`src/rtl/node_net_if.sv`:
```
// Node-side endpoint of the mesh valid/enable network.
// Buffers core packets in a TX FIFO and injects them into the router's
// local input port; sinks ejected packets into an RX FIFO drained by the
// core. Ejection is never back-pressured, so RX overflow drops packets and
// counts them in a saturating drop counter.
// Optional build macro: NODE_IF_STATS_EN adds o_tx_cnt / o_rx_cnt traffic
// counters (32-bit, wrapping).

package node_net_pkg;
    localparam int PKT_W = 16;
    typedef logic [PKT_W-1:0] packet_t;
endpackage

module node_net_if
    import node_net_pkg::*;
#(
    parameter int TX_DEPTH = 4,
    parameter int RX_DEPTH = 4,
    parameter int DROP_W   = 16
) (
    input  logic              clk,
    input  logic              reset_n,
    input  packet_t           i_pkt,
    input  logic              i_pkt_val,
    output logic              o_pkt_rdy,
    output packet_t           o_net_data,
    output logic              o_net_data_val,
    input  logic              i_net_en,
    input  packet_t           i_net_data,
    input  logic              i_net_data_val,
    output packet_t           o_pkt,
    output logic              o_pkt_val,
    input  logic              i_pkt_rdy,
    output logic [DROP_W-1:0] o_drop_cnt
`ifdef NODE_IF_STATS_EN
    ,
    output logic [31:0]       o_tx_cnt,
    output logic [31:0]       o_rx_cnt
`endif
);

    localparam int TX_PW = $clog2(TX_DEPTH);
    localparam int RX_PW = $clog2(RX_DEPTH);
    localparam int TX_CW = TX_PW + 1;
    localparam int RX_CW = RX_PW + 1;

    localparam logic [TX_CW-1:0] TX_FULL_CNT = TX_CW'(TX_DEPTH);
    localparam logic [RX_CW-1:0] RX_FULL_CNT = RX_CW'(RX_DEPTH);

    // ------------------------------------------------------------------
    // TX FIFO state
    // ------------------------------------------------------------------
    packet_t            tx_mem_q [TX_DEPTH];
    packet_t            tx_mem_d [TX_DEPTH];
    logic [TX_PW-1:0]   tx_wr_ptr_q, tx_wr_ptr_d;
    logic [TX_PW-1:0]   tx_rd_ptr_q, tx_rd_ptr_d;
    logic [TX_CW-1:0]   tx_cnt_q, tx_cnt_d;
    logic               tx_full_s;
    logic               tx_empty_s;
    logic               tx_push_s;
    logic               tx_pop_s;

    // ------------------------------------------------------------------
    // RX FIFO state
    // ------------------------------------------------------------------
    packet_t            rx_mem_q [RX_DEPTH];
    packet_t            rx_mem_d [RX_DEPTH];
    logic [RX_PW-1:0]   rx_wr_ptr_q, rx_wr_ptr_d;
    logic [RX_PW-1:0]   rx_rd_ptr_q, rx_rd_ptr_d;
    logic [RX_CW-1:0]   rx_cnt_q, rx_cnt_d;
    logic               rx_full_s;
    logic               rx_empty_s;
    logic               rx_push_s;
    logic               rx_pop_s;
    logic               rx_drop_s;

    logic [DROP_W-1:0]  drop_cnt_q, drop_cnt_d;

`ifdef NODE_IF_STATS_EN
    logic [31:0]        tx_stat_q, tx_stat_d;
    logic [31:0]        rx_stat_q, rx_stat_d;
`endif

    // TX status flags and handshake qualifiers from the registered count
    always_comb begin
        tx_full_s  = (tx_cnt_q == TX_FULL_CNT);
        tx_empty_s = (tx_cnt_q == {TX_CW{1'b0}});
        tx_push_s  = i_pkt_val && !tx_full_s;
        tx_pop_s   = !tx_empty_s && i_net_en;
    end

    // TX next-state: storage write, independent pointer advance, occupancy
    always_comb begin
        tx_mem_d    = tx_mem_q;
        tx_wr_ptr_d = tx_wr_ptr_q;
        tx_rd_ptr_d = tx_rd_ptr_q;
        tx_cnt_d    = tx_cnt_q;
        if (tx_push_s) begin
            tx_mem_d[tx_wr_ptr_q] = i_pkt;
            tx_wr_ptr_d           = tx_wr_ptr_q + TX_PW'(1);
        end else begin
            tx_wr_ptr_d = tx_wr_ptr_q;
        end
        if (tx_pop_s) begin
            tx_rd_ptr_d = tx_rd_ptr_q + TX_PW'(1);
        end else begin
            tx_rd_ptr_d = tx_rd_ptr_q;
        end
        case ({tx_push_s, tx_pop_s})
            2'b10:   tx_cnt_d = tx_cnt_q + TX_CW'(1);
            2'b01:   tx_cnt_d = tx_cnt_q - TX_CW'(1);
            default: tx_cnt_d = tx_cnt_q;
        endcase
    end

    // RX status flags; a full FIFO still accepts when the core pops this cycle
    always_comb begin
        rx_full_s  = (rx_cnt_q == RX_FULL_CNT);
        rx_empty_s = (rx_cnt_q == {RX_CW{1'b0}});
        rx_pop_s   = !rx_empty_s && i_pkt_rdy;
        if (i_net_data_val) begin
            rx_push_s = !rx_full_s || rx_pop_s;
            rx_drop_s = rx_full_s && !rx_pop_s;
        end else begin
            rx_push_s = 1'b0;
            rx_drop_s = 1'b0;
        end
    end

    // RX next-state: storage write, independent pointer advance, occupancy
    always_comb begin
        rx_mem_d    = rx_mem_q;
        rx_wr_ptr_d = rx_wr_ptr_q;
        rx_rd_ptr_d = rx_rd_ptr_q;
        rx_cnt_d    = rx_cnt_q;
        if (rx_push_s) begin
            rx_mem_d[rx_wr_ptr_q] = i_net_data;
            rx_wr_ptr_d           = rx_wr_ptr_q + RX_PW'(1);
        end else begin
            rx_wr_ptr_d = rx_wr_ptr_q;
        end
        if (rx_pop_s) begin
            rx_rd_ptr_d = rx_rd_ptr_q + RX_PW'(1);
        end else begin
            rx_rd_ptr_d = rx_rd_ptr_q;
        end
        case ({rx_push_s, rx_pop_s})
            2'b10:   rx_cnt_d = rx_cnt_q + RX_CW'(1);
            2'b01:   rx_cnt_d = rx_cnt_q - RX_CW'(1);
            default: rx_cnt_d = rx_cnt_q;
        endcase
    end

    // Drop counter: saturates at all-ones so a long overflow never reads low
    always_comb begin
        if (rx_drop_s && (drop_cnt_q != {DROP_W{1'b1}})) begin
            drop_cnt_d = drop_cnt_q + DROP_W'(1);
        end else begin
            drop_cnt_d = drop_cnt_q;
        end
    end

`ifdef NODE_IF_STATS_EN
    // Traffic counters: network transfers and accepted RX pushes, wrapping
    always_comb begin
        if (tx_pop_s) begin
            tx_stat_d = tx_stat_q + 32'd1;
        end else begin
            tx_stat_d = tx_stat_q;
        end
        if (rx_push_s) begin
            rx_stat_d = rx_stat_q + 32'd1;
        end else begin
            rx_stat_d = rx_stat_q;
        end
    end

    // Traffic counter registers
    always_ff @(posedge clk or negedge reset_n) begin
        if (!reset_n) begin
            tx_stat_q <= 32'd0;
            rx_stat_q <= 32'd0;
        end else begin
            tx_stat_q <= tx_stat_d;
            rx_stat_q <= rx_stat_d;
        end
    end

    assign o_tx_cnt = tx_stat_q;
    assign o_rx_cnt = rx_stat_q;
`endif

    // TX FIFO registers; storage is cleared so nothing stale survives reset
    always_ff @(posedge clk or negedge reset_n) begin
        if (!reset_n) begin
            for (int i = 0; i < TX_DEPTH; i++) begin
                tx_mem_q[i] <= '0;
            end
            tx_wr_ptr_q <= {TX_PW{1'b0}};
            tx_rd_ptr_q <= {TX_PW{1'b0}};
            tx_cnt_q    <= {TX_CW{1'b0}};
        end else begin
            tx_mem_q    <= tx_mem_d;
            tx_wr_ptr_q <= tx_wr_ptr_d;
            tx_rd_ptr_q <= tx_rd_ptr_d;
            tx_cnt_q    <= tx_cnt_d;
        end
    end

    // RX FIFO and drop counter registers
    always_ff @(posedge clk or negedge reset_n) begin
        if (!reset_n) begin
            for (int i = 0; i < RX_DEPTH; i++) begin
                rx_mem_q[i] <= '0;
            end
            rx_wr_ptr_q <= {RX_PW{1'b0}};
            rx_rd_ptr_q <= {RX_PW{1'b0}};
            rx_cnt_q    <= {RX_CW{1'b0}};
            drop_cnt_q  <= {DROP_W{1'b0}};
        end else begin
            rx_mem_q    <= rx_mem_d;
            rx_wr_ptr_q <= rx_wr_ptr_d;
            rx_rd_ptr_q <= rx_rd_ptr_d;
            rx_cnt_q    <= rx_cnt_d;
            drop_cnt_q  <= drop_cnt_d;
        end
    end

    // Output presentation: heads are gated to zero while a FIFO is empty
    always_comb begin
        o_pkt_rdy      = !tx_full_s;
        o_net_data_val = !tx_empty_s;
        o_pkt_val      = !rx_empty_s;
        if (!tx_empty_s) begin
            o_net_data = tx_mem_q[tx_rd_ptr_q];
        end else begin
            o_net_data = '0;
        end
        if (!rx_empty_s) begin
            o_pkt = rx_mem_q[rx_rd_ptr_q];
        end else begin
            o_pkt = '0;
        end
    end

    assign o_drop_cnt = drop_cnt_q;

endmodule

```
`config.mk`:
```
export PLATFORM = ihp-sg13g2
export DESIGN_NAME = node_net_if
export DESIGN_NICKNAME = d
export VERILOG_FILES = /design/src/rtl/node_net_if.sv
export SDC_FILE = /design/constraint.sdc
export NUM_CORES = 1
export LEC_CHECK = 0
export BUFFER_PORTS_ARGS = -buffer_cell sg13g2_buf_2
export CAP_MARGIN = 5
export CORE_ASPECT_RATIO = 0.8
export CORE_MARGIN = 24
export CORE_UTILIZATION = 40
export DETAILED_ROUTE_END_ITERATION = 8
export SYNTH_ARGS = -nofsm -noshare
export SYNTH_HDL_FRONTEND = slang
export SYNTH_SLANG_ARGS = --single-unit
```
`constraint.sdc`:
```
create_clock -name clk -period 1.7 [get_ports clk]
set_input_delay 0.085 -clock clk [delete_from_list [all_inputs] [get_ports clk]]
set_output_delay 0.085 -clock clk [all_outputs]
set_load 0.05 [all_outputs]
```
# Yosys cells after proc, flatten, opt, wreduce, memory -nomap -nowiden
# Index checks and enable logic that the tools add are counted.
dict set report classes {
  n_addsub 9
  n_lt_le_gt_ge 6
  eq_ne 7
  n_mux 18
  bitwise_logic 4
  reduce_logical 17
}
# cell n
set ops {}
lappend ops {{$bwmux 64} 2}
lappend ops {{$mux 16} 8}
lappend ops {{$bmux 16 s2} 2}
lappend ops {{$demux 16 s2} 2}
lappend ops {{$add 16x1->16 const B} 1}
lappend ops {{$ne 16x16->1 const B} 1}
lappend ops {{$ge 3x3->1 const B} 4}
lappend ops {{$not 2->3} 4}
lappend ops {{$pmux 3 s2} 2}
lappend ops {{$add 2x1->2 const B} 4}
lappend ops {{$logic_and 1x1->1} 7}
lappend ops {{$add 3x1->3 const B} 2}
lappend ops {{$eq 3x3->1 const B} 2}
lappend ops {{$logic_not 3->1} 2}
lappend ops {{$lt 3x1->1 const B} 2}
lappend ops {{$sub 3x1->3 const B} 2}
lappend ops {{$logic_not 1->1} 5}
lappend ops {{$eq 2x1->1 const B} 2}
lappend ops {{$eq 2x2->1 const B} 2}
lappend ops {{$reduce_bool 2->1} 2}
lappend ops {{$mux 1} 2}
lappend ops {{$logic_or 1x1->1} 1}
dict set report totals {
  ff_bits 158
  in_bits 38
  out_inout_bits 51
  elab_cells 76
}

# Depth between registers and ports, before layout
# Gate-level depths: netlist of run 1.
dict set report logic_depth {
  ltp_word 7
  depth_mapped 7
  ltp_nobuf 4
}

# Worst setup path before layout of run 1
# OpenSTA, ideal clock, no wires.
dict set report synth_timing {
  kind {flip-flop to flip-flop}
  startpoint {reg drop_cnt_q[3], in the netlist o_drop_cnt[3]}
  endpoint {reg drop_cnt_q[14], in the netlist o_drop_cnt[14]}
  setup_ns 0.124
  arrival_ns 1.143
  t_required_ns 1.576
  setup_slack_ns 0.433
  path_stages_with_launch 6
  n_path_buf 1
  period_less_slack_ns 1.267
  path_cell_list {dfrbpq_1 -> and4_1 -> nand3_1 -> buf_1 -> nor4_2 -> mux2_1}
}
dict set report synth_between {
  elab_chain_len 2
  word_cells_on_any_way 3
  cone_classes {add/sub: 1; eq/ne: 1; reduce/logical: 1}
}
# item line_no
set synth_lines {}
lappend synth_lines {{start, declared} 77} ;# logic [DROP_W-1:0] drop_cnt_q, drop_cnt_d;
lappend synth_lines {{start signal, assigned} 219} ;# drop_cnt_q <= {DROP_W{1'b0}};
lappend synth_lines {{start signal, assigned} 225} ;# drop_cnt_q <= drop_cnt_d;
lappend synth_lines {{branches (longest 2 deep; another with $add 16x1->16)} -}
# Several ways; the timed one is not identified.
# A chain may end at the register's enable or synchronous reset.

# Final worst setup path of run 1
dict set report layout_timing {
  startpoint {reg tx_rd_ptr_q[0]}
  endpoint {out o_net_data[8]}
}
dict set report layout_between {
  elab_chain_len 5
}
# item line_no
set layout_lines {}
lappend layout_lines {{start, declared} 56} ;# logic [TX_PW-1:0] tx_rd_ptr_q, tx_rd_ptr_d;
lappend layout_lines {{start signal, assigned} 200} ;# tx_rd_ptr_q <= {TX_PW{1'b0}};
lappend layout_lines {{start signal, assigned} 205} ;# tx_rd_ptr_q <= tx_rd_ptr_d;
lappend layout_lines {{$not 2->3 (implied by the code)} 235} ;# o_net_data = tx_mem_q[tx_rd_ptr_q];
lappend layout_lines {{$bmux 16 s2} 235}
lappend layout_lines {{$mux 16 (implied by the code) (2 in a row)} 235}
lappend layout_lines {{$mux 16} 234} ;# if (!tx_empty_s) begin
lappend layout_lines {{end, declared} 26} ;# output packet_t o_net_data,
# No other way between the ends. The select of a mux whose other input is x is not followed.

==> results of run 1 <==
==> routing by layer <==
| layer | vias to the layer above | routed length [um] | global-route usage [%] | share of wire (%) |
|---|---|---|---|---|
| Metal1 | 2508 | - | - | - |
| Metal3 | 42 | 11600 | 10.4 | 45 |
| Metal5 | - | 0 | 0 | 0 |
| Metal2 | 2251 | 13900 | 14.9 | 54 |
| Metal4 | 0 | 200 | 0.0482 | 0.78 |
==> metrics by stage <==
step	area (um^2)	instances	hold WS [ns]	util, %
finish	16600	737	0.0124	49.1
global route	16600	737	0.00307	49.1
CTS	16500	737	0.0123	49.1
detailed placement	14500	651	0.281	42.9
global placement	14500	651	0.277	42.9
floorplan	13800	537	0.182	-
==> worst paths after layout <==
kind | from | cells after the start | end
min in group clk | i_net_data_val | 3 | rx_wr_ptr_q[0]$_DFFE_PN0P_
worst min-delay path | reset_n | 1 | rx_wr_ptr_q[1]$_DFFE_PN0P_
worst min register to register | o_drop_cnt[13]$_DFFE_PN0P_ | 1 | o_drop_cnt[13]$_DFFE_PN0P_
worst max register to register | rx_cnt_q[2]$_DFFE_PN0P_ | 5 | rx_mem_q[8]$_DFFE_PN0P_
worst max-delay path | tx_rd_ptr_q[0]$_DFFE_PN0P_ | 4 | o_net_data[8]
max in group asynchronous | reset_n | 4 | tx_mem_q[30]$_DFFE_PN0P_
==> state kept, by name, summed over array words and instances (netlist names) <==
register,count
o_drop_cnt,16
rx_cnt_q,3
rx_mem_q,64
rx_rd_ptr_q,2
rx_wr_ptr_q,2
tx_cnt_q,3
tx_mem_q,64
tx_rd_ptr_q,2
tx_wr_ptr_q,2
==> critical path, stage by stage (launching register included) <==
cell,delay (ns)
sg13g2_dfrbpq_1,0.35
sg13g2_buf_1,0.26
sg13g2_mux4_1,0.30
sg13g2_nor2b_1,0.09
sg13g2_buf_2,0.15
==> where the power goes <==
group	switching (W)	total, W	internal (W)
clock	0.00123	0.00402	0.00279
sequential	0.000706	0.00809	0.00739
combinational	0.00295	0.00596	0.00301
==> cell families (layout without fill, tap and decap cells) <==
logic type / after synthesis / count (layout)
and+or+nand+nor: 124 / 124
muxes: 164 / 164
AOI/OAI and AO/OA: 31 / 31
DFF: 158 / 158
buffers and inverters: 49 / 249
xor gates and xnor gates: 11 / 11
==> cell usage in the layout, fill, tap and decap left out, drive strengths merged <==
cell and instances:
and4 3, or3 2, nor2b 24, mux4 32
a22oi 2, a21oi 16, nor2 9, nand2b 9
nand3b 2, and3 6, inv 9, or2 3
a221oi 1, dfrbpq 158, o21ai 10, nor4 5
a21o 2, nor3 13, buf 205, xor2 4
and2 21, mux2 132, nand2 11, nand4 4
xnor2 7, dlygate4sd3 35, nand3 12
==> timing repair <==
item | CTS | global route
setup buffers | 0 | 0
gates resized for setup | 0 | 1
hold buffers | 35 | 0
endpoints found under the setup margin | 0 | 2
endpoints found under the hold margin | 133 | 0
==> final cells by class <==
cell class	count	area [um^2]	share of cell area, %
Clock inverter	2	10.9	0.0658
Multi-Input combinational cell	330	5350	32.3
Timing Repair Buffer	191	1910	11.5
Clock buffer	49	1500	9.09
Sequential cell	158	7740	46.8
Inverter	7	38.1	0.230
==> cells in the mapped netlist, types with 2 or more instances <==
master             n  area, um^2
sg13g2_and4_1      2        29.0
sg13g2_a21oi_1    16         145
sg13g2_buf_2       8        72.6
sg13g2_and2_1     21         191
sg13g2_nand2_1    11        79.8
sg13g2_mux2_1     99        1800
sg13g2_nand2b_1    8        72.6
sg13g2_mux4_1     32        1220
sg13g2_a22oi_1     2        21.7
sg13g2_mux2_2     33         659
sg13g2_nor2b_1    24         218
sg13g2_buf_16      2        90.7
sg13g2_and3_1      6        76.2
sg13g2_nor4_1      2        21.8
sg13g2_dfrbpq_1  158        7740
sg13g2_xnor2_1     7         102
sg13g2_nor2_1      8        58.1
sg13g2_nor3_2      2        32.7
sg13g2_a21o_1      2        25.4
sg13g2_or2_1       2        18.1
sg13g2_nor4_2      3        65.3
sg13g2_nor3_1     11        99.8
sg13g2_nand3_1    12         109
sg13g2_buf_4      10         145
sg13g2_xor2_1      4        58.1
sg13g2_nand3b_1    2        25.4
sg13g2_inv_1       7        38.1
sg13g2_or3_1       2        25.4
sg13g2_o21ai_1    10        90.7
sg13g2_buf_1      11        79.8
sg13g2_nand4_1     4        43.5
sg13g2_buf_8      11         259
==> parameters.txt, run 1 <==
Parameter                              Value

Status
  Result of the run ... complete, but fails checks
  Violations in the final reports ... fanout limit

Power and ir drop
  IR drop worst, VDD ... 10100 uV
  Leakage power total ... 1210 nW
  PwrDens ... 1090 nW/um^2
  Design Power ... 0.0181 W

Worst setup path
  Critical path data arrival time ... 1.51 ns
  Data required time at the worst endpoint ... 1.62 ns
  Sort of element at the start of the critical path ... flip-flop
  Critical path type ... reg2out
  R2R setup slack ... 0.34 ns
  Sort of element at the end of the critical path ... primary output
  Largest driver fanout on the critical path ... 7

Worst hold path
  Worst min path class ... in2async

Clocking
  TritonCTS Buffers ... 49
  Htree depth ... 5
  Clock latency on the worst-skew pair ... 0.37 ns
  CTS tree ... done
  Clock transition at the registers of the reported paths ... 0.02 ns
  Buffers from clock root to sink, at most ... 3
  TritonCTS Sinks ... 158
  Root buffer cell ... sg13g2_buf_8

Timing
  Headroom to the max-slew limit ... 85.6%
  Tcrit/Tclk final ... 93.9%
  Max-slew violation count ... 0
  Clk_skew ... 0.00492 ns
  Max-fanout violation count ... 1
  Unrepaired setup endpoints after global routing ... no
  Final-report setup violation count ... 0
  Actual transition at the worst max-transition pin ... 0.361 ns
  Maximum clock frequency ... 0.627 GHz
  Final hold violation count ... 0
  Total negative slack for setup checks ... 0 ns
  Crit path time final ... 1.60 ns
  Fin worst setup slack ... 0.104 ns

Routing
  Initial DRT Pass Iterations ... 4
  Residual antenna-violating net count after detailed routing ... 0
  Number of DRC markers after the initial detailed-route iteration ... 152
  DRC errors left ... 0
  WL final ... 25700 um
  Via-to-Cell Ratio ... 6.51
  Number of vias after detailed routing ... 4801
  Post-detailed-route wirelength per cell ... 34.8 um

Die
  Tap Count ... 0
  I/O pin cnt ... 89
  Width of the die ... 255 um
  Row count ... 43
  Core Footprint ... 33700 um^2
  Overall die area ... 54700 um^2
  Initial core utilization ... 40.9%
  Die height ... 214 um

Yosys
  Synthesized area per cell ... 25.7 um^2
  Compound-Gate Fraction of Synth Area ... 2.16%
  Count of distinct cell types in the synthesized netlist ... 37
  Xor/xnor share of the synthesized area ... 1.16%
  Mux cell area share after synthesis ... 26.7%
  Largest family of logic cells by synthesized area ... multiplexers
  Count of state elements after synthesis ... 158
  Synth Instances ... 537
  Synth Warn # ... 1
  Dominant register cell in the synthesized netlist ... sg13g2_dfrbpq_1
  Post-Synthesis Cell Area ... 13800 um^2
  Synth Net Count ... 575
  Simple-gate share of the synthesized area ... 8.84%
  Share of synthesized area occupied by flip-flops and latches ... 56.2%

Final layout
  Fraction of final layout cells with drive strength greater than 1 ... 26.1%
  Post-layout net count ... 775
  Number of inserted filler cells in the final layout ... 1814
  Antenna fix cells ... 0
  Area growth, synth to finish ... 20.2%

Placement
  Weighted congestion reported at the end of routability-driven placement ... 0.515
  Worst slack at placement ... 0.334 ns
  HPWL after DPL ... 19000 um
  Port Buf Inserts ... 88

Global routing
  Pin count of the biggest net entering global routing ... 17
  Via count of the first global-routing pass ... 5433
  First-pass GRT wire length ... 39000 um
  Overall Global Routing Usage ... 6.22%
  Overall overflow remaining after global route ... 0
  Antenna violations before repair ... 0

Run
  Max-cap violations ... 0
Power figures use the tool's default switching activity.
==> run 2: changes to the inputs <==
Settings changed: CELL_PAD_IN_SITES_DETAIL_PLACEMENT from default to 0, CELL_PAD_IN_SITES_GLOBAL_PLACEMENT from default to 1, PLACE_DENSITY_LB_ADDON from default to 0.1.
==> parameters.txt, run 2 (synthesis results as in run 1) <==
Parameter                              Value

Worst hold path
  Worst min path class ... in2async

Global routing
  Pin count of the biggest net entering global routing ... 17
  Fraction of Metal2 tracks used by global routing ... 13.8%
  First-pass GRT wire length ... 38500 um
  Overall overflow remaining after global route ... 0
  Via count of the first global-routing pass ... 5368
  Overall Global Routing Usage ... 6.21%
  Metal4 routing resource usage after global routing ... 0%
  Antenna violations before repair ... 0
  Metal3 Track Usage GR ... 11.2%
  GR peak layer ... Metal2

Die
  Core Footprint ... 33700 um^2
  Die height ... 214 um
  I/O pin cnt ... 89
  Row count ... 43
  Initial core utilization ... 40.9%
  Overall die area ... 54700 um^2
  Width of the die ... 255 um
  Tap Count ... 0

Routing
  Residual antenna-violating net count after detailed routing ... 0
  Initial DRT Pass Iterations ... 4
  Post-detailed-route wirelength per cell ... 34.1 um
  DRC errors left ... 0
  WL final ... 25300 um
  Via-to-Cell Ratio ... 6.30
  Number of DRC markers after the initial detailed-route iteration ... 145
  Number of vias after detailed routing ... 4671

Timing
  Headroom to the max-slew limit ... 85.1%
  Max-fanout violation count ... 1
  Total negative slack for setup checks ... 0 ns
  Tcrit/Tclk final ... 93.8%
  Unrepaired setup endpoints after global routing ... no
  Final-report setup violation count ... 0
  Crit path time final ... 1.59 ns
  Clk_skew ... 0.00421 ns
  Final hold violation count ... 0
  Max-slew violation count ... 0
  Maximum clock frequency ... 0.627 GHz
  Actual transition at the worst max-transition pin ... 0.373 ns

Final layout
  Flip-flop and latch area ... 7740 um^2
  Layout Utilization ... 49.2%
  Area growth, synth to finish ... 20.3%
  Number of inserted filler cells in the final layout ... 1831
  Post-layout net count ... 779
  Fraction of final layout cells with drive strength greater than 1 ... 25.5%
  Antenna fix cells ... 0
  Most common cell after layout, fill and taps aside ... sg13g2_dfrbpq_1
  Non-Filler Cell Area, Final ... 16600 um^2
  Commonest cells after routing, fill and taps aside ... sg13g2_dfrbpq_1 (158), sg13g2_mux2_1 (99), sg13g2_buf_2 (95), sg13g2_buf_1 (63), sg13g2_dlygate4sd3_1 (35)
  Multi-input logic area ... 5350 um^2

Placement
  Placed instance area ... 14500 um^2
  HPWL after DPL ... 18800 um
  Weighted congestion reported at the end of routability-driven placement ... 0.524
  Port Buf Inserts ... 88

Worst setup path
  Worst Setup SP ... tx_rd_ptr_q[0]$_DFFE_PN0P_
  Critical path type ... reg2out
  R2R setup slack ... 0.32 ns
  Critical path data arrival time ... 1.51 ns
  FF-to-FF Start ... rx_cnt_q[1]$_DFFE_PN0P_
  Cell-by-cell trace of the critical path ... buf_1, mux4_1, nor2b_1, buf_2
  Data required time at the worst endpoint ... 1.62 ns
  Endpoint of the worst register-to-register path ... o_drop_cnt[8]$_DFFE_PN0P_
  Cell with the biggest individual delay on the critical path ... sg13g2_dfrbpq_1
  Sort of element at the end of the critical path ... primary output
  Depth of the worst register-to-register path ... 6
  Sort of element at the start of the critical path ... flip-flop
  Largest driver fanout on the critical path ... 7
  Maximum single-stage delay on the critical path ... 0.35 ns

Clocking
  TritonCTS Buffers ... 49
  Htree depth ... 5
  Clock latency on the worst-skew pair ... 0.37 ns
  TritonCTS Sinks ... 158
  Buffers from clock root to sink, at most ... 3
  Root buffer cell ... sg13g2_buf_8
  Clock transition at the registers of the reported paths ... 0.03 ns
  Post-CTS setup buffer count ... 0
  CTS tree ... done

Power and ir drop
  Sequential Power Share ... 44.8%
  Cell Int Power ... 0.0132 W
  PwrDens ... 1090 nW/um^2
  Clock network fraction of design power ... 22.3%
  Leakage power total ... 1210 nW
  Logic pwr share ... 32.9%
  IR drop worst, VDD ... 13900 uV
  Switching part of the total power ... 26.8%
  Switching power ... 0.00482 W

Run
  Max-cap violations ... 0

Status
  Violations in the final reports ... fanout limit
  Result of the run ... complete, but fails checks
run 2: worst max-delay path by stage:
stage,endpoint,cells after the start
2_1_floorplan,o_drop_cnt[14]$_DFFE_PN0P_,5
3_3_place_gp,rx_mem_q[40]$_DFFE_PN0P_,5
3_5_place_dp,tx_mem_q[49]$_DFFE_PN0P_,5
4_1_cts,o_net_data[4],4
5_1_grt,o_net_data[1],4
6_report,o_net_data[1],4
run 2: through the flow:
step | total power [W] | hold WS, ns | std cells | setup slack (ns)
floorplan | 0.0127 | 0.182 | 537 | 0.433
global placement | 0.0140 | 0.292 | 655 | 0.360
detailed placement | 0.0141 | 0.292 | 655 | 0.323
CTS | 0.0182 | 0.00915 | 741 | 0.0657
global route | 0.0188 | 0.0308 | 741 | 0.0124
finish | 0.0180 | 0.0204 | 741 | 0.105
run 2: area by class of cell:
class,instances,share of cell area [%]
flip-flops and latches,158,46.7
repair buffers,195,11.6
clock inverters,2,0.0657
clock buffers,49,9.08
inverters,7,0.230
multi-input cells,330,32.3
run 2: metal layers:
layer / routed length (um) / vias to the layer above
Metal3: 12400 / 23
Metal1: - / 2509
Metal2: 12700 / 2139
Metal4: 143 / 0
Metal5: 0 / -
run 2: what timing repair did:
action,4_1_cts,5_1_grt
setup endpoints to repair,0,2
hold buffers,35,0
hold endpoints to repair,132,0
gates resized for setup,0,1
run 2: critical path: cells and delay by family (launching register included):
kind	cells	cell delay (ns)
simple gates	1	0.08
buf+inv	2	0.42
mux	1	0.30
flops	1	0.35
run 2: power by group through the flow:
stage,logic (W),registers (W),clock network [W]
floorplan,0.00482,0.00786,0
global route,0.00633,0.00822,0.00423
detailed placement,0.00595,0.00812,0
CTS,0.00602,0.00809,0.00406
global placement,0.00591,0.00810,0
finish,0.00592,0.00807,0.00402
==> run 3: changes to the inputs <==
Settings changed: BUFFER_PORTS_ARGS -buffer_cell sg13g2_buf_2 to default, DONT_BUFFER_PORTS from default to 1.
==> parameters.txt, run 3 (synthesis results as in run 1) <==
Parameter                              Value

Placement
  Port Buf Inserts ... 0
  HPWL after DPL ... 16900 um
  Weighted congestion reported at the end of routability-driven placement ... 0.510

Die
  Initial core utilization ... 40.9%
  Tap Count ... 0
  Die height ... 214 um
  Width of the die ... 255 um
  I/O pin cnt ... 89
  Row count ... 43
  Overall die area ... 54700 um^2
  Core Footprint ... 33700 um^2

Clocking
  Clock transition at the registers of the reported paths ... 0.03 ns
  Htree depth ... 5
  TritonCTS Buffers ... 49
  CTS tree ... done
  Post-CTS setup buffer count ... 0
  Clock latency on the worst-skew pair ... 0.37 ns
  Root buffer cell ... sg13g2_buf_8
  TritonCTS Sinks ... 158
  Buffers from clock root to sink, at most ... 3

Timing
  Crit path time final ... 1.52 ns
  Max-fanout violation count ... 7
  Unrepaired setup endpoints after global routing ... no
  Maximum clock frequency ... 0.657 GHz
  Actual transition at the worst max-transition pin ... 0.850 ns
  Final-report setup violation count ... 0
  Clk_skew ... 0.00363 ns
  Max-slew violation count ... 0
  Final hold violation count ... 0
  Tcrit/Tclk final ... 89.6%
  Headroom to the max-slew limit ... 66.1%
  Total negative slack for setup checks ... 0 ns

Worst setup path
  Endpoint of the worst register-to-register path ... o_drop_cnt[5]$_DFFE_PN0P_
  Critical path data arrival time ... 1.44 ns
  Sort of element at the start of the critical path ... flip-flop
  Worst Setup SP ... rx_rd_ptr_q[0]$_DFFE_PN0P_
  Depth of the worst register-to-register path ... 5
  Largest driver fanout on the critical path ... 8
  Critical path type ... reg2out
  Data required time at the worst endpoint ... 1.62 ns
  R2R setup slack ... 0.35 ns
  Sort of element at the end of the critical path ... primary output
  FF-to-FF Start ... o_drop_cnt[0]$_DFFE_PN0P_

Global routing
  Overall Global Routing Usage ... 6.06%
  First-pass GRT wire length ... 37600 um
  Overall overflow remaining after global route ... 0
  Pin count of the biggest net entering global routing ... 159
  Via count of the first global-routing pass ... 5091
  Antenna violations before repair ... 0

Routing
  Residual antenna-violating net count after detailed routing ... 0
  WL final ... 25800 um
  Number of vias after detailed routing ... 4500
  DRC errors left ... 0
  Initial DRT Pass Iterations ... 4
  Via-to-Cell Ratio ... 6.79
  Post-detailed-route wirelength per cell ... 38.9 um
  Number of DRC markers after the initial detailed-route iteration ... 142

Final layout
  Fraction of final layout cells with drive strength greater than 1 ... 16.9%
  Commonest cells after routing, fill and taps aside ... sg13g2_dfrbpq_1 (157), sg13g2_mux2_1 (99), sg13g2_buf_1 (54), sg13g2_dlygate4sd3_1 (43), sg13g2_buf_8 (35)
  Post-layout net count ... 701
  Most common cell after layout, fill and taps aside ... sg13g2_dfrbpq_1
  Area growth, synth to finish ... 16.3%
  Antenna fix cells ... 0

Worst hold path
  End of the worst hold path ... o_drop_cnt[8]$_DFFE_PN0P_
  Worst min path class ... in2reg
  Hold Path Origin ... i_net_data_val
  Hold path depth ... 3

Power and ir drop
  Leakage power total ... 1240 nW
  IR drop worst, VDD ... 9320 uV
  Design Power ... 0.0177 W
  PwrDens ... 1100 nW/um^2

Status
  Violations in the final reports ... fanout limit
  Result of the run ... complete, but fails checks

Run
  Max-cap violations ... 0
[run 3: stage by stage]
| stage | worst slack (ns) | hold WS [ns] | instance area (um^2) | utilization (%) | std cells |
|---|---|---|---|---|---|
| after floorplan | 0.433 | 0.182 | 13800 | - | 537 |
| after global placement | 0.297 | 0.206 | 13700 | 40.7 | 566 |
| after detailed placement | 0.304 | 0.213 | 13700 | 40.7 | 566 |
| after CTS | 0.0160 | -0.115 | 15800 | 47.0 | 655 |
| after global routing | 0.0585 | 0.0217 | 16000 | 47.6 | 663 |
| final | 0.177 | 0.0535 | 16000 | 47.6 | 663 |
[run 3: metal layers]
metal   track usage, %  wire (um)
Metal2            13.5      13000
Metal3            11.0      12800
Metal4               0         69
Metal5               0          0
[run 3: critical path, cell delays in order, from the launching register on]
cell	delay, ns
sg13g2_dfrbpq_1	0.39
sg13g2_buf_2	0.23
sg13g2_mux4_1	0.25
sg13g2_and2_1	0.20
[run 3: layout make-up]
class / instances / area [um^2]
fill: 1811 / 17700
sequential: 158 / 7740
timing repair buffer: 117 / 1380
clock inverter: 2 / 10.9
clock buffer: 49 / 1500
multi-input combinational: 330 / 5350
inverter: 7 / 38.1
[run 3: how the worst max path moves through the flow]
stage                                  to  depth (start not counted)
2_1_floorplan  o_drop_cnt[14]$_DFFE_PN0P_                          5
3_3_place_gp    o_drop_cnt[5]$_DFFE_PN0P_                          5
3_5_place_dp    o_drop_cnt[5]$_DFFE_PN0P_                          5
4_1_cts                    o_net_data[13]                          4
5_1_grt                    o_net_data[12]                          4
6_report                        o_pkt[12]                          3
[run 3: power by group]
group / switching (W) / internal, W
clock: 0.00125 / 0.00279
combinational: 0.00283 / 0.00273
sequential: 0.000710 / 0.00739
[run 3: timing repair]
action	4_1_cts	5_1_grt
endpoints found under the setup margin	0	4
hold buffers	38	7
hold endpoints to repair	204	30
resized for setup	0	1
